[config.mk]
export PLATFORM = ihp-sg13g2
export DESIGN_NAME = save_seq_detector
export DESIGN_NICKNAME = d
export VERILOG_FILES = /design/src/rtl/save_pkg.sv /design/src/rtl/esc_edge_det.sv /design/src/rtl/save_seq_detector.sv
export SDC_FILE = /design/constraint.sdc
export NUM_CORES = 1
export LEC_CHECK = 0
export BUFFER_PORTS_ARGS = -buffer_cell sg13g2_buf_1
export CAP_MARGIN = 20
export CORE_UTILIZATION = 52
export DETAILED_ROUTE_END_ITERATION = 6
export GPL_TIMING_DRIVEN = 0
export PLACE_DENSITY = 0.78
export SLEW_MARGIN = 40
export SYNTH_ARGS = -nofsm -noshare
export SYNTH_HDL_FRONTEND = slang
export SYNTH_HIERARCHICAL = 1
export SYNTH_SLANG_ARGS = --single-unit
[constraint.sdc]
create_clock -name clk -period 1.6 [get_ports clk]
set_input_delay 0.4 -clock clk [delete_from_list [all_inputs] [get_ports clk]]
set_output_delay 0.4 -clock clk [all_outputs]
set_load 0.02 [all_outputs]
[src/rtl/save_pkg.sv]
// Shared types and helpers for the save-key sequence detector.
package save_pkg;

    typedef enum logic [1:0] {
        IDLE    = 2'd0,
        COLLECT = 2'd1,
        RELEASE = 2'd2
    } save_state_t;

    // Parity flag for a saved code: odd=1 flags an odd count of ones,
    // odd=0 flags an even count of ones.
    function automatic logic parity_f(input logic [63:0] code, input logic odd);
        logic ones;
        ones = ^code;
        return odd ? ones : ~ones;
    endfunction

endpackage

[src/rtl/esc_edge_det.sv]
// Registers the escape lines and derives per-bit rising and falling edges.
module esc_edge_det #(
    parameter int N = 3
) (
    input  logic         clk,
    input  logic         rst,
    input  logic [N-1:0] esc,
    output logic [N-1:0] rise,
    output logic [N-1:0] fall
);

    logic [N-1:0] esc_q;

    // Previous-cycle copy of the escape lines.
    always_ff @(posedge clk or posedge rst) begin
        if (rst) begin
            esc_q <= '0;
        end else begin
            esc_q <= esc;
        end
    end

    assign rise = esc & ~esc_q;
    assign fall = ~esc & esc_q;

endmodule

[src/rtl/save_seq_detector.sv]
// Detects the ordered escape sequence ESC[0] -> ... -> ESC[NUM_ESC-1] while
// the input code stays stable, then latches the code and its parity flag.
module save_seq_detector
    import save_pkg::*;
#(
    parameter int WIDTH      = 8,
    parameter int NUM_ESC    = 3,
    parameter int TIMEOUT    = 16,
    parameter bit ODD_PARITY = 1
) (
    input  logic               clk,
    input  logic               rst,
    input  logic [WIDTH-1:0]   inp,
    input  logic [NUM_ESC-1:0] ESC,
    output logic [WIDTH-1:0]   save_out,
    output logic               YP,
    output logic               YC,
    output logic               err,
    output logic               busy
);

    localparam int IDX_W   = $clog2(NUM_ESC + 1);
    localparam int TIMER_W = $clog2(TIMEOUT);
    localparam logic [IDX_W-1:0]   IDX_LAST  = IDX_W'(NUM_ESC - 1);
    localparam logic [TIMER_W-1:0] TIMER_MAX = TIMER_W'(TIMEOUT - 1);
    localparam logic [NUM_ESC-1:0] ONE_HOT0  = NUM_ESC'(1);
    localparam logic [NUM_ESC-1:0] ALL_ONES  = {NUM_ESC{1'b1}};
    localparam logic               YP_RESET  = ODD_PARITY ? 1'b0 : 1'b1;

    save_state_t        state;
    logic [IDX_W-1:0]   idx;
    logic [TIMER_W-1:0] timer;
    logic [WIDTH-1:0]   cand;

    logic [NUM_ESC-1:0] rise;
    logic [NUM_ESC-1:0] fall;
    logic [NUM_ESC-1:0] want;
    logic [NUM_ESC-1:0] held;
    logic               wrong_rise;
    logic               code_changed;
    logic               early_release;

    esc_edge_det #(.N(NUM_ESC)) u_edge (
        .clk  (clk),
        .rst  (rst),
        .esc  (ESC),
        .rise (rise),
        .fall (fall)
    );

    // The next expected key is bit idx; keys below idx must remain pressed.
    assign want          = ONE_HOT0 << idx;
    assign held          = ~(ALL_ONES << idx);
    assign wrong_rise    = (rise != '0) && (rise != want);
    assign code_changed  = (inp != cand);
    assign early_release = |(fall & held);

    // Sequence FSM with timer, candidate capture and registered outputs.
    always_ff @(posedge clk or posedge rst) begin
        if (rst) begin
            state    <= IDLE;
            idx      <= '0;
            timer    <= '0;
            cand     <= '0;
            save_out <= '0;
            YP       <= YP_RESET;
            YC       <= 1'b0;
            err      <= 1'b0;
            busy     <= 1'b0;
        end else begin
            YC  <= 1'b0;
            err <= 1'b0;
            case (state)
                IDLE: begin
                    if (rise == ONE_HOT0) begin
                        cand  <= inp;
                        idx   <= IDX_W'(1);
                        timer <= '0;
                        state <= COLLECT;
                        busy  <= 1'b1;
                    end else if (rise != '0) begin
                        err <= 1'b1;
                    end
                end
                COLLECT: begin
                    // Abort priority: wrong rise, code change, early release, timeout.
                    if (wrong_rise || code_changed || early_release) begin
                        err   <= 1'b1;
                        idx   <= '0;
                        state <= IDLE;
                        busy  <= 1'b0;
                    end else if (rise == want) begin
                        timer <= '0;
                        idx   <= idx + IDX_W'(1);
                        if (idx == IDX_LAST) begin
                            save_out <= cand;
                            YP       <= parity_f(64'(cand), ODD_PARITY);
                            YC       <= 1'b1;
                            state    <= RELEASE;
                        end
                    end else if (timer == TIMER_MAX) begin
                        err   <= 1'b1;
                        idx   <= '0;
                        state <= IDLE;
                        busy  <= 1'b0;
                    end else begin
                        timer <= timer + TIMER_W'(1);
                    end
                end
                RELEASE: begin
                    if (ESC == '0) begin
                        idx   <= '0;
                        state <= IDLE;
                        busy  <= 1'b0;
                    end
                end
                default: begin
                    idx   <= '0;
                    state <= IDLE;
                    busy  <= 1'b0;
                end
            endcase
        end
    end

endmodule

==> results of run 1 <==
==> power groups by stage <==
stage | Combinational (W) | Clock (W) | Sequential [W]
2_1_floorplan | 0.000216 | 0 | 0.00119
3_3_place_gp | 0.000265 | 0 | 0.00120
3_5_place_dp | 0.000279 | 0 | 0.00120
4_1_cts | 0.000290 | 0.000385 | 0.00119
5_1_grt | 0.000332 | 0.000418 | 0.00120
6_report | 0.000301 | 0.000380 | 0.00119
==> worst register-to-register path: stages, from the launching register on <==
cell and delay, ns:
dfrbpq_1 0.18, buf_2 0.07, buf_2 0.12, o21ai_1 0.13, and4_1 0.19, nand4_1 0.20, nor3_2 0.13, buf_8 0.11
buf_4 0.12, mux2_1 0.17
==> metal layers <==
layer | track usage | up-vias
Metal2 | 0.183 | 683
Metal3 | 0.0922 | 25
Metal5 | 0 | -
Metal4 | 0.00424 | 0
Metal1 | - | 757
==> final cells by class <==
cell class | count | area [sq um]
Clock inverter | 1 | 5.44
Multi-Input combinational cell | 127 | 1510
Buffer | 7 | 68.9
Clock buffer | 9 | 131
Inverter | 7 | 38.1
Timing Repair Buffer | 47 | 379
Fill cell | 290 | 2160
Sequential cell | 31 | 1520
==> state kept, by name, indices dropped and copies added, names as in the netlist <==
register	flops
idx	2
save_out	8
cand	8
YP	1
timer	4
u_edge/esc_q	3
err	1
YC	1
state	2
busy	1
==> cells in the mapped netlist, types with 3 or more instances <==
cell type  instances  area [sq um]
xnor2_1           10           145
nor2b_1           10          90.7
nand2_1            9          65.3
nor4_1             3          32.7
nand3_1            8          72.6
and2_1             5          45.4
buf_1              6          43.5
inv_1              7          38.1
mux2_1            17           308
nor3_1             6          54.4
or2_1              3          27.2
nand4_1           10           109
a22oi_1            3          32.5
o21ai_1            9          81.6
xor2_1             5          72.6
or4_1              3          43.5
nor2_1             9          65.3
dfrbpq_1          31          1520
==> cells in the final DEF, fill, tap and decap left out, types with 2 or more instances in the layout <==
cell type / instances
a221oi_1: 2
and4_1: 2
a22oi_1: 3
nand2b_1: 2
or2_1: 3
nand3_1: 8
nor2b_1: 9
nor2_1: 8
nand2_1: 9
dfrbpq_1: 31
xor2_1: 5
nor3_1: 6
xnor2_1: 10
buf_1: 43
nand4_1: 10
a21o_1: 2
inv_1: 8
or4_1: 3
o21ai_1: 9
buf_2: 6
nor4_2: 4
mux2_1: 17
or3_1: 2
buf_4: 13
and2_1: 5
==> path summary, 6_finish.rpt <==
check	from	end	slack, ns	cells after the start
max	idx[1]	YP	0.05	9
min	ESC[2]	u_edge/esc_q[2]	0.30	1
max reg2reg	idx[1]	YP	0.05	9
min reg2reg	save_out[5]	save_out[5]	0.32	1
max in group asynchronous	rst	cand[5]	0.58	4
min in group asynchronous	rst	u_edge/esc_q[2]	0.44	2
==> metrics by stage <==
step / cell area (sq um) / total power (W) / instances
2_1_floorplan: 3110 / 0.00141 / 173
3_3_place_gp: 3290 / 0.00146 / 197
3_5_place_dp: 3360 / 0.00148 / 207
4_1_cts: 3560 / 0.00187 / 221
5_1_grt: 3650 / 0.00195 / 229
6_report: 3650 / 0.00187 / 229
==> what timing repair did <==
action / in CTS / in global routing
setup buffers: 5 / 8
setup endpoints to repair: 22 / 19
pin swaps: 5 / 5
gates resized for setup: 8 / 5
==> logic make-up after synthesis <==
group / count (synthesis) / synth area share
compound gates: 17 / 0.0571
xor+xnor: 15 / 0.0699
buf+inv: 15 / 0.0367
flops: 31 / 0.488
mux: 17 / 0.0991
simple gates: 78 / 0.249
==> summary.md, run 1 <==
| Metric | Value |
|---|---|
| Max frequency | between 0.6 and 0.7 GHz |
| Clock Pin Slew Worst Setup and Hold Paths | 0.04 ns |
| Top FF cell, synth | dfrbpq_1 |
| Worst-Margin Slew | 0.307 ns |
| Layout Skew | 0.00631 ns |
| Slowest CP cell | nand4_1 |
| Die Ht | 112 um |
| Highest routed layer | Metal4 |
| # Taps | 0 |
| Worst rel slew slack | 0.878 |
| Slew Viols, Final | 0 |
| Clock share of power | 0.203 |
| Leakage | approximately 150 nW |
| Global route overflow | 0 |
| Min setup slack post-route | roughly 0.055 ns |
| Status | finished, final reports clean |
| # diodes | 0 |
| # setup viols final | 0 |
| Synth Net Count | 186 |
| CP delay by family, top | simple AND/OR/NAND/NOR gates |
| CP Max Fanout | 8 |
| Crit. End Element | flop |
| Share of layout cells above drive strength 1 | 0.122 |
| Sequential group share of total power | 0.636 |
| Final #Nets | around 240 |
| Pint | between 0.001 and 0.0015 W |
| Yosys reg bits | 31 |
| Via count | 1465 |
| Avg Vias per Cell | between 6 and 7 |
| Switching power | 0.000377 W |
| # hold bufs at CTS | 0 |
| Die W | ~110 um |
| DR WL Metal4 | 155 um |
| Min Tclk post-route | approximately 1.5 ns |
| Initial antenna violation count | 0 |
| Ports | 25 |
| Worst-path cell chain | buf_2 > buf_2 > o21ai_1 > and4_1 > nand4_1 > nor3_2 > buf_8 > buf_4 > mux2_1 |
| CP dominant cell by count | buf_2 |
| Crit path kind | reg2reg |
| Buffers and inverters on the worst path | 4 |
| Final GP Congestion | around 0.45 |
| Mapped cell area | around 3100 sq um |
| Distinct cells, synth | 30 |
| Buffers on Ports | 24 |
| First-pass GRT wire length | 9260 um |
| Clk sinks | 31 |
| Arrival time at the worst endpoint | 1.64 ns |
| Setup slack at placement | -0.579 ns |
| Worst skew pair latency | 0.22 ns |
| ANT nets after route | 0 |
| Utilization after layout | 0.629 |
| WL Metal2 | 3240 um |
| Total die area | 12600 sq um |
| Drc violations | 0 |
| Clock Tree Buf Depth | 2 |
| Fin Setup TNS | 0 ns |
| Max rail drop VDD | about 2.7 mV |
| Critical path launch point type | flop |
| Initial Utilization | 0.536 |
| Final critical-path share of the clock period | 0.966 |
| Drt initial violations | 98 |
| Vias in the first global route | around 1400 |
| TritonCTS clock tree | done |
| Core Region | 5810 sq um |
| Post-Synthesis Cells | 173 |
| Worst hold path class | in2reg |
| Final WL | 5670 um |
| Clock root buffer master | buf_4 |
| Wire length per cell | 24.7 um |
| Row count | 20 |
| H-tree depth | 3 |
| Hold WS | 0.304 ns |
| Max cap viols | 0 |
| Cell area power density | roughly 510 nW/um^2 |
| Gate power share | 0.161 |
| Net Sw Frac | 0.201 |
| Largest net degree at the start of global routing | 9 |
| Register area share after synthesis | 0.488 |
| Required @ worst endpoint | 1.69 ns |
| GR Util All Layers | 0.0667 |
| TritonCTS buffer count | 9 |
| Syn-to-layout area delta | 17.2% |
| Max stage delay on crit path | 0.20 ns |
| Ys Warns | 4 |
| Max-fanout violation count | 0 |
| Final hold violations | 0 |
| Routed Metal3 length | between 2000 and 2500 um |
| DRT Pass-1 Iters | 4 |
| Syn_area_per_cell | approximately 18 sq um |
| Hpwl dp | 4290 um |
Note: power is estimated with default switching activity, not from simulation.
==> run 2, diff against run 1 <==
- CORE_UTILIZATION: 52 -> 30
- CTS_CLUSTER_DIAMETER: unset -> 40
- PLACE_DENSITY: 0.78 -> unset
==> run 2 against run 1 <==
Sequential share of layout area is the same. Clock skew grew 0.0045 ns. Final cell count shrank 0.44%. Core utilization shrank 26 points. First-iteration DRC count shrank 13%. Fmax grew 1.3%. Critical endpoint is now save_out[5]. Largest power group unchanged.
==> summary.md, run 2 (synthesis gave the netlist of run 1 again) <==
| Metric | Value |
|---|---|
| Core Region | 9950 sq um |
| Hpwl dp | 4220 um |
| TritonCTS clock tree | done |
| Clock share of power | 0.211 |
| Max stage delay on crit path | 0.20 ns |
| Layout Skew | between 0.01 and 0.015 ns |
| Switching power | 0.000388 W |
| Min Tclk post-route | 1.52 ns |
| # Taps | 0 |
| Worst-Margin Slew | roughly 0.31 ns |
| Required @ worst endpoint | 1.70 ns |
| Cell Count, Final, Fillers Out | roughly 230 |
| Total power | roughly 0.0019 W |
| Clock Tree Buf Depth | 2 |
| Utilization after layout | 0.367 |
| Worst skew pair latency | 0.23 ns |
| Max frequency | 0.656 GHz |
| GR Util All Layers | 0.0457 |
| Slowest CP cell | and3_2 |
| H-tree depth | 3 |
| Crit path kind | in2reg |
| ANT nets after route | 0 |
| Initial antenna violation count | 0 |
| Status | finished, final reports clean |
| Worst-path cell chain | buf_1 > nor2b_1 > buf_1 > buf_2 > nor2_1 > and3_2 > nor2_1 > nor3_2 > buf_8 > buf_4 > mux2_1 |
| Largest net degree at the start of global routing | 9 |
| Biggest regs | cand: 8 flops, save_out: 8 flops, timer: 4 flops |
| Final #Nets | approximately 240 |
| Ports | 25 |
| TritonCTS buffer count | 9 |
| CP Max Fanout | 8 |
| Most frequent cells in the layout | 43 x buf_1, 31 x dfrbpq_1, 17 x mux2_1 |
| # diodes | 0 |
| Most common library cell in the layout ignoring fill and taps | buf_1 |
| Buffers on Ports | 24 |
| Max rail drop VDD | roughly 2.9 mV |
| Sequential group share of total power | 0.632 |
| First-pass GRT wire length | 9500 um |
| Drt initial violations | 85 |
| Final critical-path share of the clock period | 0.953 |
| Final GP Congestion | 0.458 |
| Final WL | 5880 um |
| # setup viols final | 0 |
| Max cap viols | 0 |
| Clock root buffer master | buf_4 |
| DRT Pass-1 Iters | 4 |
| Slew Viols, Final | 0 |
| Drc violations | 0 |
| Wire length per cell | 25.8 um |
| Worst hold path class | in2reg |
| Leakage | 406 nW |
| Via count | between 1000 and 1500 |
| Max-fanout violation count | 0 |
| Unrepaired setup endpoints after global routing | true |
| Crit. End Element | flop |
| Pint | 0.00149 W |
| Critical path launch point type | input port |
| Row count | 26 |
| Avg Vias per Cell | 6.23 |
| Initial Utilization | 0.313 |
| Worst rel slew slack | 0.875 |
| Clk sinks | 31 |
| Die Ht | 137 um |
| Final hold violations | 0 |
| Vias in the first global route | about 1500 |
| Die W | between 100 and 150 um |
| Net Sw Frac | 0.206 |
| Arrival time at the worst endpoint | ~1.6 ns |
| Syn-to-layout area delta | 17.2% |
| Share of layout cells above drive strength 1 | 0.118 |
| Clock Pin Slew Worst Setup and Hold Paths | 0.04 ns |
| Inst Count DP | 207 |
| Global route overflow | 0 |
| Total die area | 18700 sq um |
| Cell area power density | 515 nW/um^2 |
| Gate power share | 0.157 |
[run 2: cell count changes in the layout (fill, tap and decap cells not counted), sizes merged]
| cell | change |
|---|---|
| buf | -1 |
[run 2: area by class of cell]
type,count,area (sq um)
plain buffers,7,68.9
clock buffers,9,131
clock inverters,1,5.44
fillers,655,6300
inverters,7,38.1
multi-input cells,127,1510
flip-flops and latches,31,1520
repair buffers,46,376
[run 2: critical path, delay by kind of cell]
family / cells / cell delay, ns
mux: 1 / 0.17
buf+inv: 5 / 0.47
simple gates: 5 / 0.57
[run 2: layer usage]
layer   part of all wire  vias up  wire [um]  track usage
Metal1                 -      751          -            -
Metal2              0.54      644       3180        0.118
Metal3              0.44       25       2600       0.0708
Metal4             0.018        0        104            0
Metal5                 0        -          0            0
[run 2: path summary, 6_finish.rpt]
path | to | cells after the start | slack [ns] | startpoint
min in group asynchronous | u_edge/esc_q[2] | 2 | 0.44 | rst
max | save_out[5] | 11 | 0.08 | ESC[1]
max reg2reg | save_out[5] | 10 | 0.13 | idx[1]
min reg2reg | YP | 1 | 0.32 | YP
min | u_edge/esc_q[0] | 1 | 0.30 | ESC[0]
max in group asynchronous | cand[4] | 4 | 0.65 | rst
[run 2: stage by stage]
stage	cell area, sq um	setup slack, ns	setup TNS, ns	hold slack (ns)
floorplan	3110	0.0247	0	0.277
finish	3650	0.0751	0	0.295
global route	3650	-0.00780	-0.0170	0.276
detailed placement	3360	-0.556	-8.57	0.309
CTS	3560	0.000419	0	0.286
global placement	3290	-0.344	-6.43	0.306
[run 2: what timing repair did]
| action | CTS | global route |
|---|---|---|
| setup buffers | 5 | 7 |
| setup endpoints to repair | 22 | 21 |
| hold buffers | 0 | 0 |
| gates resized for setup | 7 | 6 |
| pin swaps | 4 | 7 |
[run 2: power by group through the flow]
stage	sequential [W]	combinational, W	clock [W]
after global placement	0.00120	0.000265	0
after floorplan	0.00119	0.000216	0
after CTS	0.00119	0.000285	0.000405
after global routing	0.00120	0.000326	0.000436
after detailed placement	0.00120	0.000275	0
final	0.00119	0.000295	0.000396
